### src/rtl/spiral_mcm_pipe.sv
// Two-stage shift-add multiple-constant multiplier for the HEVC partial butterflies.
// Stage 1 holds the shared odd partials (x1, x3, x5, x9); stage 2 holds the eight lane sums.
module spiral_mcm_pipe #(
    parameter int IN_W  = 19,
    parameter int OUT_W = IN_W + 7,
    parameter int TAG_W = 8
) (
    input  logic                 clk,
    input  logic                 rst,
    input  logic                 i_valid,
    output logic                 o_ready,
    input  logic [IN_W-1:0]      i_data,
    input  logic [1:0]           i_mode,
    input  logic [TAG_W-1:0]     i_tag,
    output logic                 o_valid,
    input  logic                 i_ready,
    output logic [8*OUT_W-1:0]   o_data,
    output logic [1:0]           o_mode,
    output logic [TAG_W-1:0]     o_tag
);
    localparam int EXT_W = OUT_W - IN_W;

    logic               w_en;
    logic [OUT_W-1:0]   w_x1;
    logic [OUT_W-1:0]   w_x3;
    logic [OUT_W-1:0]   w_x5;
    logic [OUT_W-1:0]   w_x9;
    logic [OUT_W-1:0]   w_lane [8];
    logic [8*OUT_W-1:0] w_sum;

    logic               r_s1_valid;
    logic [1:0]         r_s1_mode;
    logic [TAG_W-1:0]   r_s1_tag;
    logic [OUT_W-1:0]   r_x1;
    logic [OUT_W-1:0]   r_x3;
    logic [OUT_W-1:0]   r_x5;
    logic [OUT_W-1:0]   r_x9;

    logic               r_o_valid;
    logic [1:0]         r_o_mode;
    logic [TAG_W-1:0]   r_o_tag;
    logic [8*OUT_W-1:0] r_o_data;

    // Valid/ready: a beat moves across a port on any cycle where both valid and ready
    // are high; valid must hold with stable data until then. One enable stalls both stages.
    assign w_en    = ~r_o_valid | i_ready;
    assign o_ready = w_en | rst;

    // Widen before shifting so every partial and lane sum is exact in OUT_W bits.
    assign w_x1 = {{EXT_W{i_data[IN_W-1]}}, i_data};
    assign w_x3 = (w_x1 << 1) + w_x1;
    assign w_x5 = (w_x1 << 2) + w_x1;
    assign w_x9 = (w_x1 << 3) + w_x1;

    always_ff @(posedge clk) begin
        if (rst) begin
            r_s1_valid <= 1'b0;
            r_s1_mode  <= 2'd0;
            r_s1_tag   <= '0;
            r_x1       <= '0;
            r_x3       <= '0;
            r_x5       <= '0;
            r_x9       <= '0;
        end else if (w_en) begin
            r_s1_valid <= i_valid;
            if (i_valid) begin
                r_s1_mode <= i_mode;
                r_s1_tag  <= i_tag;
                r_x1      <= w_x1;
                r_x3      <= w_x3;
                r_x5      <= w_x5;
                r_x9      <= w_x9;
            end
        end
    end

    always_comb begin
        for (int k = 0; k < 8; k++) begin
            w_lane[k] = '0;
        end
        case (r_s1_mode)
            2'd0: begin
                w_lane[0] = r_x1 << 6;                   // 64
                w_lane[1] = (r_x5 << 4) + r_x3;          // 83
                w_lane[2] = r_x9 << 2;                   // 36
            end
            2'd1: begin
                w_lane[0] = (r_x5 << 4) + r_x9;          // 89
                w_lane[1] = (r_x9 << 3) + r_x3;          // 75
                w_lane[2] = (r_x3 << 4) + (r_x1 << 1);   // 50
                w_lane[3] = r_x9 << 1;                   // 18
            end
            2'd2: begin
                w_lane[0] = (r_x5 << 4) + (r_x5 << 1);   // 90
                w_lane[1] = (r_x3 << 5) - r_x9;          // 87
                w_lane[2] = r_x5 << 4;                   // 80
                w_lane[3] = (r_x5 << 4) - (r_x5 << 1);   // 70
                w_lane[4] = (r_x3 << 4) + r_x9;          // 57
                w_lane[5] = (r_x5 << 3) + r_x3;          // 43
                w_lane[6] = (r_x5 << 2) + r_x5;          // 25
                w_lane[7] = r_x9;                        // 9
            end
            default: ;
        endcase
    end

    always_comb begin
        w_sum = '0;
        for (int k = 0; k < 8; k++) begin
            w_sum[k*OUT_W +: OUT_W] = w_lane[k];
        end
    end

    always_ff @(posedge clk) begin
        if (rst) begin
            r_o_valid <= 1'b0;
            r_o_mode  <= 2'd0;
            r_o_tag   <= '0;
            r_o_data  <= '0;
        end else if (w_en) begin
            r_o_valid <= r_s1_valid;
            if (r_s1_valid) begin
                r_o_mode <= r_s1_mode;
                r_o_tag  <= r_s1_tag;
                r_o_data <= w_sum;
            end
        end
    end

    assign o_valid = r_o_valid;
    assign o_mode  = r_o_mode;
    assign o_tag   = r_o_tag;
    assign o_data  = r_o_data;
endmodule

### config.mk
export PLATFORM = asap7
export DESIGN_NAME = spiral_mcm_pipe
export DESIGN_NICKNAME = d
export VERILOG_FILES = /design/src/rtl/spiral_mcm_pipe.sv
export SDC_FILE = /design/constraint.sdc
export NUM_CORES = 1
export LEC_CHECK = 0
export BUFFER_PORTS_ARGS = -buffer_cell BUFx2_ASAP7_75t_R
export CORE_MARGIN = 0.75
export CORE_UTILIZATION = 65
export CORNER = TC
export DETAILED_ROUTE_END_ITERATION = 10
export PLACE_DENSITY = 0.87
export REMOVE_ABC_BUFFERS = 1
export SYNTH_ARGS = -nofsm -noshare
export SYNTH_HDL_FRONTEND = slang
export SYNTH_SLANG_ARGS = --single-unit
### constraint.sdc
# times in ps, capacitances in fF
create_clock -name clk -period 1130 [get_ports clk]
set_input_delay 0 -clock clk [delete_from_list [all_inputs] [get_ports clk]]
set_output_delay 0 -clock clk [all_outputs]
set_load 2 [all_outputs]
==> results of run 1 <==
==> final timing paths <==
| path | from | endpoint | slack, ps | cells past startpoint |
|---|---|---|---|---|
| max reg2reg | r_s1_mode[1] | o_data[24] | 465 | 12 |
| max | r_s1_mode[1] | o_data[24] | 465 | 12 |
| min | i_data[18] | r_x5[19] | 1 | 6 |
| min reg2reg | o_data[135] | o_data[135] | 52 | 1 |
==> what timing repair did <==
action / in CTS / in global routing
hold endpoints to repair: 44 / 0
setup endpoints to repair: 0 / 0
hold buffers: 71 / 0
==> area by class of cell <==
| class | instances | area [um2] |
|---|---|---|
| clock buffers | 22 | 5.599 |
| clock inverters | 7 | 0.6561 |
| tie cells | 2 | 0.08748 |
| inverters | 324 | 14.33 |
| repair buffers | 349 | 25.91 |
| flip-flops and latches | 289 | 84.29 |
| well taps | 176 | 5.132 |
| fillers | 2733 | 181.8 |
| multi-input cells | 2093 | 249.3 |
==> power groups by stage <==
stage	sequential, W	clock, W	combinational, W
detailed placement	0.000384	0	0.000478
global route	0.000375	0.000227	0.000504
global placement	0.000383	0	0.000472
finish	0.000375	0.000219	0.000491
CTS	0.000374	0.000218	0.000484
floorplan	0.000385	0	0.000402
==> sequential cells by signal, summed over array words and instances (netlist names) <==
register    cells
o_mode          2
o_data        191
r_s1_valid      1
o_valid         1
o_tag           8
r_x1           18
r_x9           19
r_x5           19
r_s1_tag        8
r_x3           20
r_s1_mode       2
==> layer usage <==
| layer | vias to the layer above | global-route usage | routed length, um |
|---|---|---|---|
| M1 | 10390 | - | - |
| M2 | 15480 | 0.3866 | 2969 |
| M3 | 2832 | 0.3429 | 4502 |
| M4 | 323 | 0.04122 | 1449 |
| M5 | 8 | 0.02962 | 270 |
| M6 | 0 | 0 | 5 |
| M7 | - | 0 | 0 |
==> critical path, stage by stage, from the launching register on <==
cell and delay (ps):
DFFHQNx1 50, BUFx3 54, INVx2 74, NAND2x1 128, AO21x1 57, XNOR2x2 44
OR4x1 41, AO21x1 23, OA211x2 41, OA21x2 29, OA21x2 27, XNOR2x1 20
OA211x2 32
==> stage by stage <==
step | cell area (um2) | power (W) | hold WS [ps] | utilization
after global routing | 385.3 | 0.001107 | 1.968 | 0.6795
after detailed placement | 373.9 | 0.0008620 | 35.91 | 0.6593
after global placement | 373.9 | 0.0008554 | 35.76 | 0.6593
after floorplan | 348.0 | 0.0007873 | -5.291 | -
final | 385.3 | 0.001084 | 0.9768 | 0.6795
after CTS | 385.3 | 0.001076 | 0.4212 | 0.6795
==> cells by family after synthesis <==
group                    Yosys count  share of synthesized area
AO/OA/AOI/OAI                    886                     0.2800
other                              1                  0.0001179
adder cells (fa/ha/maj)          168                    0.06195
buffers and inverters            625                     0.1010
AND/OR/NAND/NOR                  628                     0.1518
XOR/XNOR                         411                     0.1780
flip-flops                       289                     0.2271
==> cell usage in the layout, fill, tap and decap left out, drive strengths merged, types with 51 or more instances in the layout <==
cell type	instances
AO221	64
OA211	190
OA21	169
DFFHQN	289
AO21	200
AO32	85
INV	331
AND2	111
NAND2	176
OR2	118
MAJ	155
BUF	371
AND3	51
NOR2	61
XNOR2	251
XOR2	160
OR3	70
==> summary.txt, run 1 <==
Cells and area
  – Layout cell share with drive strength beyond 1: 0.5162
  – Fin nets: about 3100
  – Non-Filler Instances: 3262
  – Area Overhead vs Synth: 3.822%
  – N_diodes: 0

Worst setup path
  – Required time of the worst setup path: about 1200 ps
  – WP data arrival: 746 ps
  – Startpoint class of the critical path: flip-flop
  – CP Max Fanout: 39
  – Setup crit end kind: flip-flop
  – Critical path type: reg2reg

Timing
  – Skew final: between 7 and 8 ps
  – Final slew viol count: 0
  – Least-Margin Pin Slew: 260.0 ps
  – Peak Freq: 1.503 GHz
  – Setup tns final: 0 ps
  – Fin crit share: 0.5889
  – Setup violations, final: 0
  – Slew HR: 0.1874
  – Final worst setup slack: about 460 ps
  – Final hold vios: 0
  – RSZ-0062 raised after global routing: false
  – Tmin final: 665.4 ps

Synthesis
  – Avg Cell Area, Syn: 0.1234 um2
  – Yosys warns: 1
  – Main synth FF type: DFFHQNx1
  – Distinct cells, synth: 49
  – Post-Synthesis Cells: 3008
  – Synthesized cell area: 371.1 um2
  – Yosys top cell area share: 0.2271
  – Post-synthesis cell type with the largest combined area: DFFHQNx1
  – Commonest cells in the netlist: INVx1 (316), DFFHQNx1 (289), BUFx2 (267), XNOR2x2 (241), AO21x1 (197)
  – Top-count cell post-synth: INVx1
  – Seq/Total Area, Yosys: 0.2271
  – FF+latch count, synth: 289
  – Top cells by area, synth: DFFHQNx1 (23%), XNOR2x2 (10%), XOR2x2 (6.9%), OA211x2 (6.0%), MAJx2 (5.5%)
  – Ys async rst share: 0

Drt
  – Drt wl/cell: 2.819 um
  – Via count: roughly 29000
  – Detailed Route Iter0 Violations: 737
  – Drc violations: 0
  – Final wirelength: 9197 um
  – Post-DRT Antenna Nets: 0
  – First drt pass iteration count: 5
  – Drt via density: 8.898

Floorplanning
  – Row count: 88
  – Die Wd: 25.40 um
  – CORE AREA: roughly 570 um2
  – Boundary Pins: 253
  – Die area: roughly 640 um2
  – Die Height: between 20 and 30 um
  – Initial Util: 0.6545

Min path
  – Min-delay worst type: in2reg

Power and ir drop
  – Combinational fraction of design power: 0.452
  – Net Switching: around 0.00038 W
  – PD cells: 2814 mW/mm2
  – Sequential power share: 0.346
  – Sw frac: 0.3521
  – Leak Pwr: 336.9 nW
  – Maximum VDD drop: 0.001380 V
  – Internal Power: 0.0007021 W
  – Clk pwr share: 0.202

Clock tree
  – CTS tree: built
  – CTS max path bufs: 3
  – Clk sink count: about 290
  – Worst-path clk slew: 19 ps
  – Resize count post-CTS: 0
  – Worst-skew pair later-pin latency: around 89 ps
  – Root Driver: BUFx8
  – # Post-CTS Setup Buffers: 0
  – CTS Buf Count: 17
  – CTS H-tree lvls: 1

Status
  – Outcome: complete, no violations

Place
  – Global placer's final weighted congestion: 0.6195
  – Placed Cells: between 3000 and 4000
  – I/O Buffers: between 200 and 300
  – Place WS: around 500 ps
  – DP HPWL: 6449 um

Global route
  – Vias in the first global route: 25460
  – Pin count of the biggest net entering global routing: 120
  – First-pass GRT wire length: about 14000 um
  – Global Route Usage Sum: 0.1652
  – Remaining Overflow, GRT: 0

Run
  – Max_cap viols: 0
No activity file was read; power rests on OpenSTA's default activity.
==> inputs of run 2 (changes only) <==
Settings changed: CORE_UTILIZATION 65 to 61, PLACE_DENSITY 0.87 to 0.82.
Clock period 1130 ps to 620 ps, I/O delays scaled along.
==> run 2 against run 1 <==
Clock skew rose by 2.6 ps. Clock-buffer cell count rose by 6. Sequential share of layout area fell by 0.34 points. Critical endpoint is now o_data[49]. Cell area rose by 1.6%. Flip-flop and latch count did not move. Largest power group unchanged.
==> summary.txt, run 2 (synthesized netlist as in run 1, its figures left out) <==
Status
  – Outcome: complete, no violations

Timing
  – Final hold vios: 0 (unchanged)
  – Tmin final: 542.9 ps (-122.6 ps)
  – Final slew viol count: 0 (unchanged)
  – Peak Freq: 1.842 GHz (+23%)
  – Fin crit share: 0.8756 (+0.2867)
  – Final worst setup slack: 77.15 ps (-387.4 ps)
  – Least-Margin Pin Slew: 259.0 ps (-1.033 ps)
  – RSZ-0062 raised after global routing: false
  – Slew HR: 0.1907 (+0.003227)
  – Hold slack: 2.430 ps (+1.454 ps)
  – Skew final: 9.951 ps (+2.616 ps)
  – Setup violations, final: 0 (unchanged)

Floorplanning
  – Die Wd: 26.17 um (+3.0%)
  – Die area: 684.7 um2 (+6.2%)
  – Die Height: 26.17 um (+3.0%)
  – CORE AREA: 605.0 um2 (+6.7%)
  – Initial Util: 0.6135 (-0.04101)
  – Boundary Pins: 253 (unchanged)
  – Row count: 91 (+3.4%)

Power and ir drop
  – Clk pwr share: 0.228 (+0.026)
  – Combinational fraction of design power: 0.448 (-0.004)
  – Maximum VDD drop: 0.002195 V (+59%)
  – Internal Power: 0.001347 W (+92%)
  – Net Switching: 0.0007084 W (+86%)
  – Sequential power share: 0.324 (-0.022)
  – PD cells: 5250 mW/mm2 (+87%)
  – Leak Pwr: 346.0 nW (+2.7%)
  – Sw frac: 0.3447 (-0.007475)

Clock tree
  – CTS tree: built
  – Worst-path clk slew: 20 ps (about the same)
  – Worst-skew pair later-pin latency: 93 ps (+4 ps)
  – CTS Buf Count: 18 (+1)
  – CTS H-tree lvls: 1 (unchanged)
  – Resize count post-CTS: 0 (unchanged)
  – Hold Buf Count CTS: 77 (+8.5%)
  – # Post-CTS Setup Buffers: 0 (unchanged)
  – CTS max path bufs: 3 (unchanged)
  – Root Driver: BUFx8
  – Clk sink count: 289 (unchanged)

Worst setup path
  – WP data arrival: 623 ps (-123 ps)
  – Setup crit end kind: flip-flop
  – Critical path type: reg2reg
  – Required time of the worst setup path: 700 ps (-511 ps)
  – Startpoint class of the critical path: flip-flop
  – CP Max Fanout: 22 (-44%)

Cells and area
  – Commonest non-fill, non-tap cell in the layout: BUFx2
  – Register area: 84.29 um2 (unchanged)
  – N_diodes: 0 (unchanged)
  – Layout Utilization: 0.6471 (-0.03241)
  – Area Overhead vs Synth: 5.480%
  – Multi-input gate area: 249.3 um2 (unchanged)
  – Fin nets: 3171 (+1.6%)
  – Fillers: 2947 (+7.8%)
  – Commonest non-fill, non-tap cells in the layout: BUFx2 (329), INVx1 (315), DFFHQNx1 (288)
  – Non-Filler Instances: 3318 (+1.7%)
  – Finished Cell Area: 391.5 um2 (+1.6%)
  – Largest register FFs: 191 (unchanged)
  – Layout cell share with drive strength beyond 1: 0.5239 (+0.007714)

Drt
  – Via count: 29060 (+0.13%)
  – Drt wl/cell: 2.838 um (+0.67%)
  – Final wirelength: 9418 um (+2.4%)
  – Drc violations: 0 (unchanged)
  – Post-DRT Antenna Nets: 0 (unchanged)
  – Detailed Route Iter0 Violations: 914 (+24%)
  – Drt via density: 8.759 (-1.6%)
  – First drt pass iteration count: 6 (+1)

Place
  – Global placer's final weighted congestion: 0.6256 (+0.98%)
  – I/O Buffers: 250 (unchanged)
  – DP HPWL: 6873 um (+6.6%)
  – Area post-placement: 377.9 um2 (+1.1%)
  – Place WS: 90.30 ps (-408.4 ps)
  – Placed Cells: 3210 (+1.5%)

Global route
  – Pin count of the biggest net entering global routing: 74 (-38%)
  – Global Route Usage Sum: 0.1592 (-0.006002)
  – Remaining Overflow, GRT: 0 (unchanged)
  – First-pass GRT wire length: 13900 um (+1.1%)
  – Vias in the first global route: 25790 (+1.3%)

Min path
  – Min-delay worst type: in2reg

Run
  – Max_cap viols: 0 (unchanged)
[run 2: changes by cell type in the layout (fill, tap and decap cells not counted), sizes merged]
cell | before | now
INV | 331 | 326
BUF | 371 | 425
CKINVDC | 0 | 1
[run 2: path summary, 6_finish.rpt]
path | startpoint | to | slack (ps) | cells past startpoint
setup reg to reg | r_x1[0] | o_data[49] | 77 | 14
hold reg to reg | o_data[126] | o_data[126] | 53 | 1
setup / recovery | r_x1[0] | o_data[49] | 77 | 14
hold / removal | i_data[14] | r_x1[14] | 2 | 3
[run 2: critical path: stages, from the launching register on]
cell	delay, ps
DFFHQNx1	72
BUFx3	54
NOR2x1	25
FAx1	48
MAJx2	38
MAJx2	26
OA211x2	31
OA31x2	31
OA21x2	29
OA31x2	37
AO21x1	22
AO21x1	21
XNOR2x2	36
AO21x1	19
OA211x2	36
[run 2: metal layers]
layer | vias up | track usage | wire, um
M7 | - | 0 | 2
M6 | 2 | 0 | 0
M5 | 2 | 0.03089 | 289
M4 | 301 | 0.03439 | 1338
M3 | 2452 | 0.3340 | 4629
M2 | 15830 | 0.3705 | 3158
M1 | 10480 | - | -
[run 2: area by class of cell]
| cell class | count | area share |
|---|---|---|
| Multi-Input combinational cell | 2093 | 0.6369 |
| Sequential cell | 289 | 0.2153 |
| Timing Repair Buffer | 397 | 0.07698 |
| Inverter | 324 | 0.03661 |
| Clock buffer | 28 | 0.01899 |
| Tap cell | 182 | 0.01356 |
| Clock inverter | 3 | 0.001452 |
| Tie cell | 2 | 0.0002235 |
[run 2: per-stage QoR]
step | TNS (ps) | power, W
after floorplan | -9128 | 0.001435
after global placement | 0 | 0.001570
after detailed placement | 0 | 0.001581
after CTS | 0 | 0.002042
after global routing | 0 | 0.002096
final | 0 | 0.002055
[run 2: power groups by stage]
stage	clock network (W)	logic [W]	registers, W
after floorplan	0	0.000733	0.000702
after global placement	0	0.000889	0.000681
after detailed placement	0	0.000899	0.000682
after CTS	0.000467	0.000910	0.000665
after global routing	0.000482	0.000947	0.000666
final	0.000469	0.000921	0.000666
==> inputs of run 3 (changes only) <==
Settings changed: BUFFER_PORTS_ARGS -buffer_cell BUFx2_ASAP7_75t_R to not set, CORE_UTILIZATION 61 to 65, DONT_BUFFER_PORTS set to 1, PLACE_DENSITY 0.82 to not set, PLACE_DENSITY_LB_ADDON set to 0.1.
==> run 3 against run 2 <==
Non-clock buffer count is 181 lower. Worst setup slack worse by 8.1 ps. Die area is 5.8% lower. Flip-flop and latch count stayed put. Sequential share of layout area is 0.75 points higher. Total power is 2.2% lower. Combinational power is 2% lower. Sequential power hardly changed. Core utilization is 2.0 points higher. Cell area is 3.3% lower. Critical endpoint is now o_data[125]. Largest power group unchanged. Highest routed layer is now M6.
==> summary.txt, run 3 (synthesized netlist as in run 1, its figures left out) <==
Timing
  – Setup violations, final: 0 (unchanged)
  – RSZ-0062 raised after global routing: false
  – Peak Freq: 1.815 GHz (-1.5%)
  – Fin crit share: 0.8887 (+0.01311)
  – Slew HR: 0.1505 (-0.04020)
  – Final hold vios: 0 (unchanged)
  – Hold slack: 4.222 ps (+1.791 ps)
  – Final slew viol count: 0 (unchanged)
  – Tmin final: 551.0 ps (+8.126 ps)
  – Skew final: 11.67 ps (+1.722 ps)
  – Least-Margin Pin Slew: 271.9 ps (+12.86 ps)

Power and ir drop
  – Combinational fraction of design power: 0.450 (+0.002)
  – Leak Pwr: 324.0 nW (-6.4%)
  – Net Switching: 0.0007005 W (-1.1%)
  – Sequential power share: 0.331 (+0.007)
  – Internal Power: 0.001310 W (-2.7%)
  – Clk pwr share: 0.220 (-0.008)
  – PD cells: 5315 mW/mm2 (+1.2%)
  – Sw frac: 0.3483 (+0.003682)
  – Maximum VDD drop: 0.002160 V (-1.6%)

Worst setup path
  – Setup crit end kind: flip-flop
  – WP data arrival: 626 ps (+2 ps)
  – Startpoint class of the critical path: flip-flop
  – Required time of the worst setup path: 695 ps (-6 ps)
  – Critical path type: reg2reg
  – CP Max Fanout: 11 (-50%)

Cells and area
  – Fin nets: 2990 (-5.7%)
  – Commonest non-fill, non-tap cell in the layout: INVx1
  – Largest register FFs: 191 (unchanged)
  – Area Overhead vs Synth: 1.949%
  – Layout Utilization: 0.6672 (+0.02014)
  – Layout cell share with drive strength beyond 1: 0.4949 (-0.02899)
  – N_diodes: 0 (unchanged)
  – Commonest non-fill, non-tap cells in the layout: INVx1 (315), DFFHQNx1 (288), XNOR2x2 (241)

Place
  – I/O Buffers: 0 (-100%)
  – Global placer's final weighted congestion: 0.6343 (+1.4%)
  – DP HPWL: 6733 um (-2.0%)

Drt
  – Post-DRT Antenna Nets: 0 (unchanged)
  – Via count: 28240 (-2.8%)
  – Drt via density: 9.016 (+2.9%)
  – Detailed Route Iter0 Violations: 833 (-8.9%)
  – First drt pass iteration count: 4 (-2)
  – Drt wl/cell: 3.049 um (+7.4%)
  – Drc violations: 0 (unchanged)
  – Final wirelength: 9549 um (+1.4%)

Floorplanning
  – CORE AREA: 567.1 um2 (-6.3%)
  – Initial Util: 0.6545 (+0.04101)
  – Die Wd: 25.40 um (-2.9%)
  – Boundary Pins: 253 (unchanged)
  – Row count: 88 (-3.3%)
  – Die Height: 25.40 um (-2.9%)
  – Die area: 644.9 um2 (-5.8%)

Clock tree
  – Worst-path clk slew: 17 ps (-2 ps)
  – Clk sink count: 289 (unchanged)
  – CTS max path bufs: 3 (unchanged)
  – Hold Buf Count CTS: 145 (+88%)
  – CTS tree: built
  – Root Driver: BUFx8
  – CTS Buf Count: 18 (unchanged)
  – Worst-skew pair later-pin latency: 94 ps (about the same)
  – CTS H-tree lvls: 1 (unchanged)
  – # Post-CTS Setup Buffers: 0 (unchanged)

Global route
  – Vias in the first global route: 24550 (-4.8%)
  – Global Route Usage Sum: 0.1711 (+0.01190)
  – Remaining Overflow, GRT: 0 (unchanged)
  – First-pass GRT wire length: 13970 um (+0.47%)
  – Pin count of the biggest net entering global routing: 92 (+24%)

Run
  – Max_cap viols: 0 (unchanged)

Status
  – Outcome: complete, no violations

Min path
  – Min-delay worst type: in2reg
[run 3: final timing paths]
check | start | endpoint | slack, ps | depth (start not counted)
setup / recovery | r_x1[0] | o_data[125] | 69 | 14
hold / removal | i_data[9] | r_x3[10] | 4 | 5
setup reg to reg | r_x1[0] | o_data[125] | 69 | 14
hold reg to reg | o_data[135] | o_data[135] | 53 | 1
[run 3: final cells by class]
cell class / instances / area [um2]
fill: 3035 / 188.7
clock buffer: 26 / 6.648
inverter: 324 / 14.33
multi-input combinational: 2093 / 249.3
timing repair buffer: 216 / 17.53
clock inverter: 6 / 1.035
sequential: 289 / 84.29
tap: 176 / 5.132
tie: 2 / 0.08748
[run 3: through the flow]
| step | total power (W) | setup slack (ps) | instances | setup TNS, ps | area [um2] |
|---|---|---|---|---|---|
| CTS | 0.002000 | 73.00 | 3132 | 0 | 378.4 |
| finish | 0.002011 | 69.02 | 3132 | 0 | 378.4 |
| global placement | 0.001536 | 78.58 | 2955 | 0 | 360.0 |
| global route | 0.002055 | 59.29 | 3132 | 0 | 378.4 |
| detailed placement | 0.001543 | 74.62 | 2955 | 0 | 360.0 |
| floorplan | 0.001435 | -267.4 | 2708 | -9128 | 348.0 |
[run 3: power groups by stage]
| stage | sequential, W | combinational [W] | clock [W] |
|---|---|---|---|
| 5_1_grt | 0.000666 | 0.000932 | 0.000458 |
| 3_3_place_gp | 0.000681 | 0.000855 | 0 |
| 4_1_cts | 0.000664 | 0.000895 | 0.000441 |
| 3_5_place_dp | 0.000682 | 0.000861 | 0 |
| 6_report | 0.000665 | 0.000905 | 0.000441 |
| 2_1_floorplan | 0.000702 | 0.000733 | 0 |
[run 3: critical path: stages, from the launching register on]
cell	delay [ps]
DFFHQNx1	92
OR2x2	41
FAx1	34
FAx1	39
MAJx2	38
MAJx2	31
OA21x2	28
OA21x2	28
MAJx2	29
MAJx2	31
OR2x2	28
OA21x2	30
OA21x2	27
XOR2x2	32
AO32x1	23
[run 3: metal layers]
layer  vias up  global-route usage  wire (um)
M2       15580              0.3941       3364
M1       10120                   -          -
M4         281             0.05120       1274
M7           -                   0          0
M3        2257              0.3590       4675
M6           0                   0          1
M5           2             0.02334        233
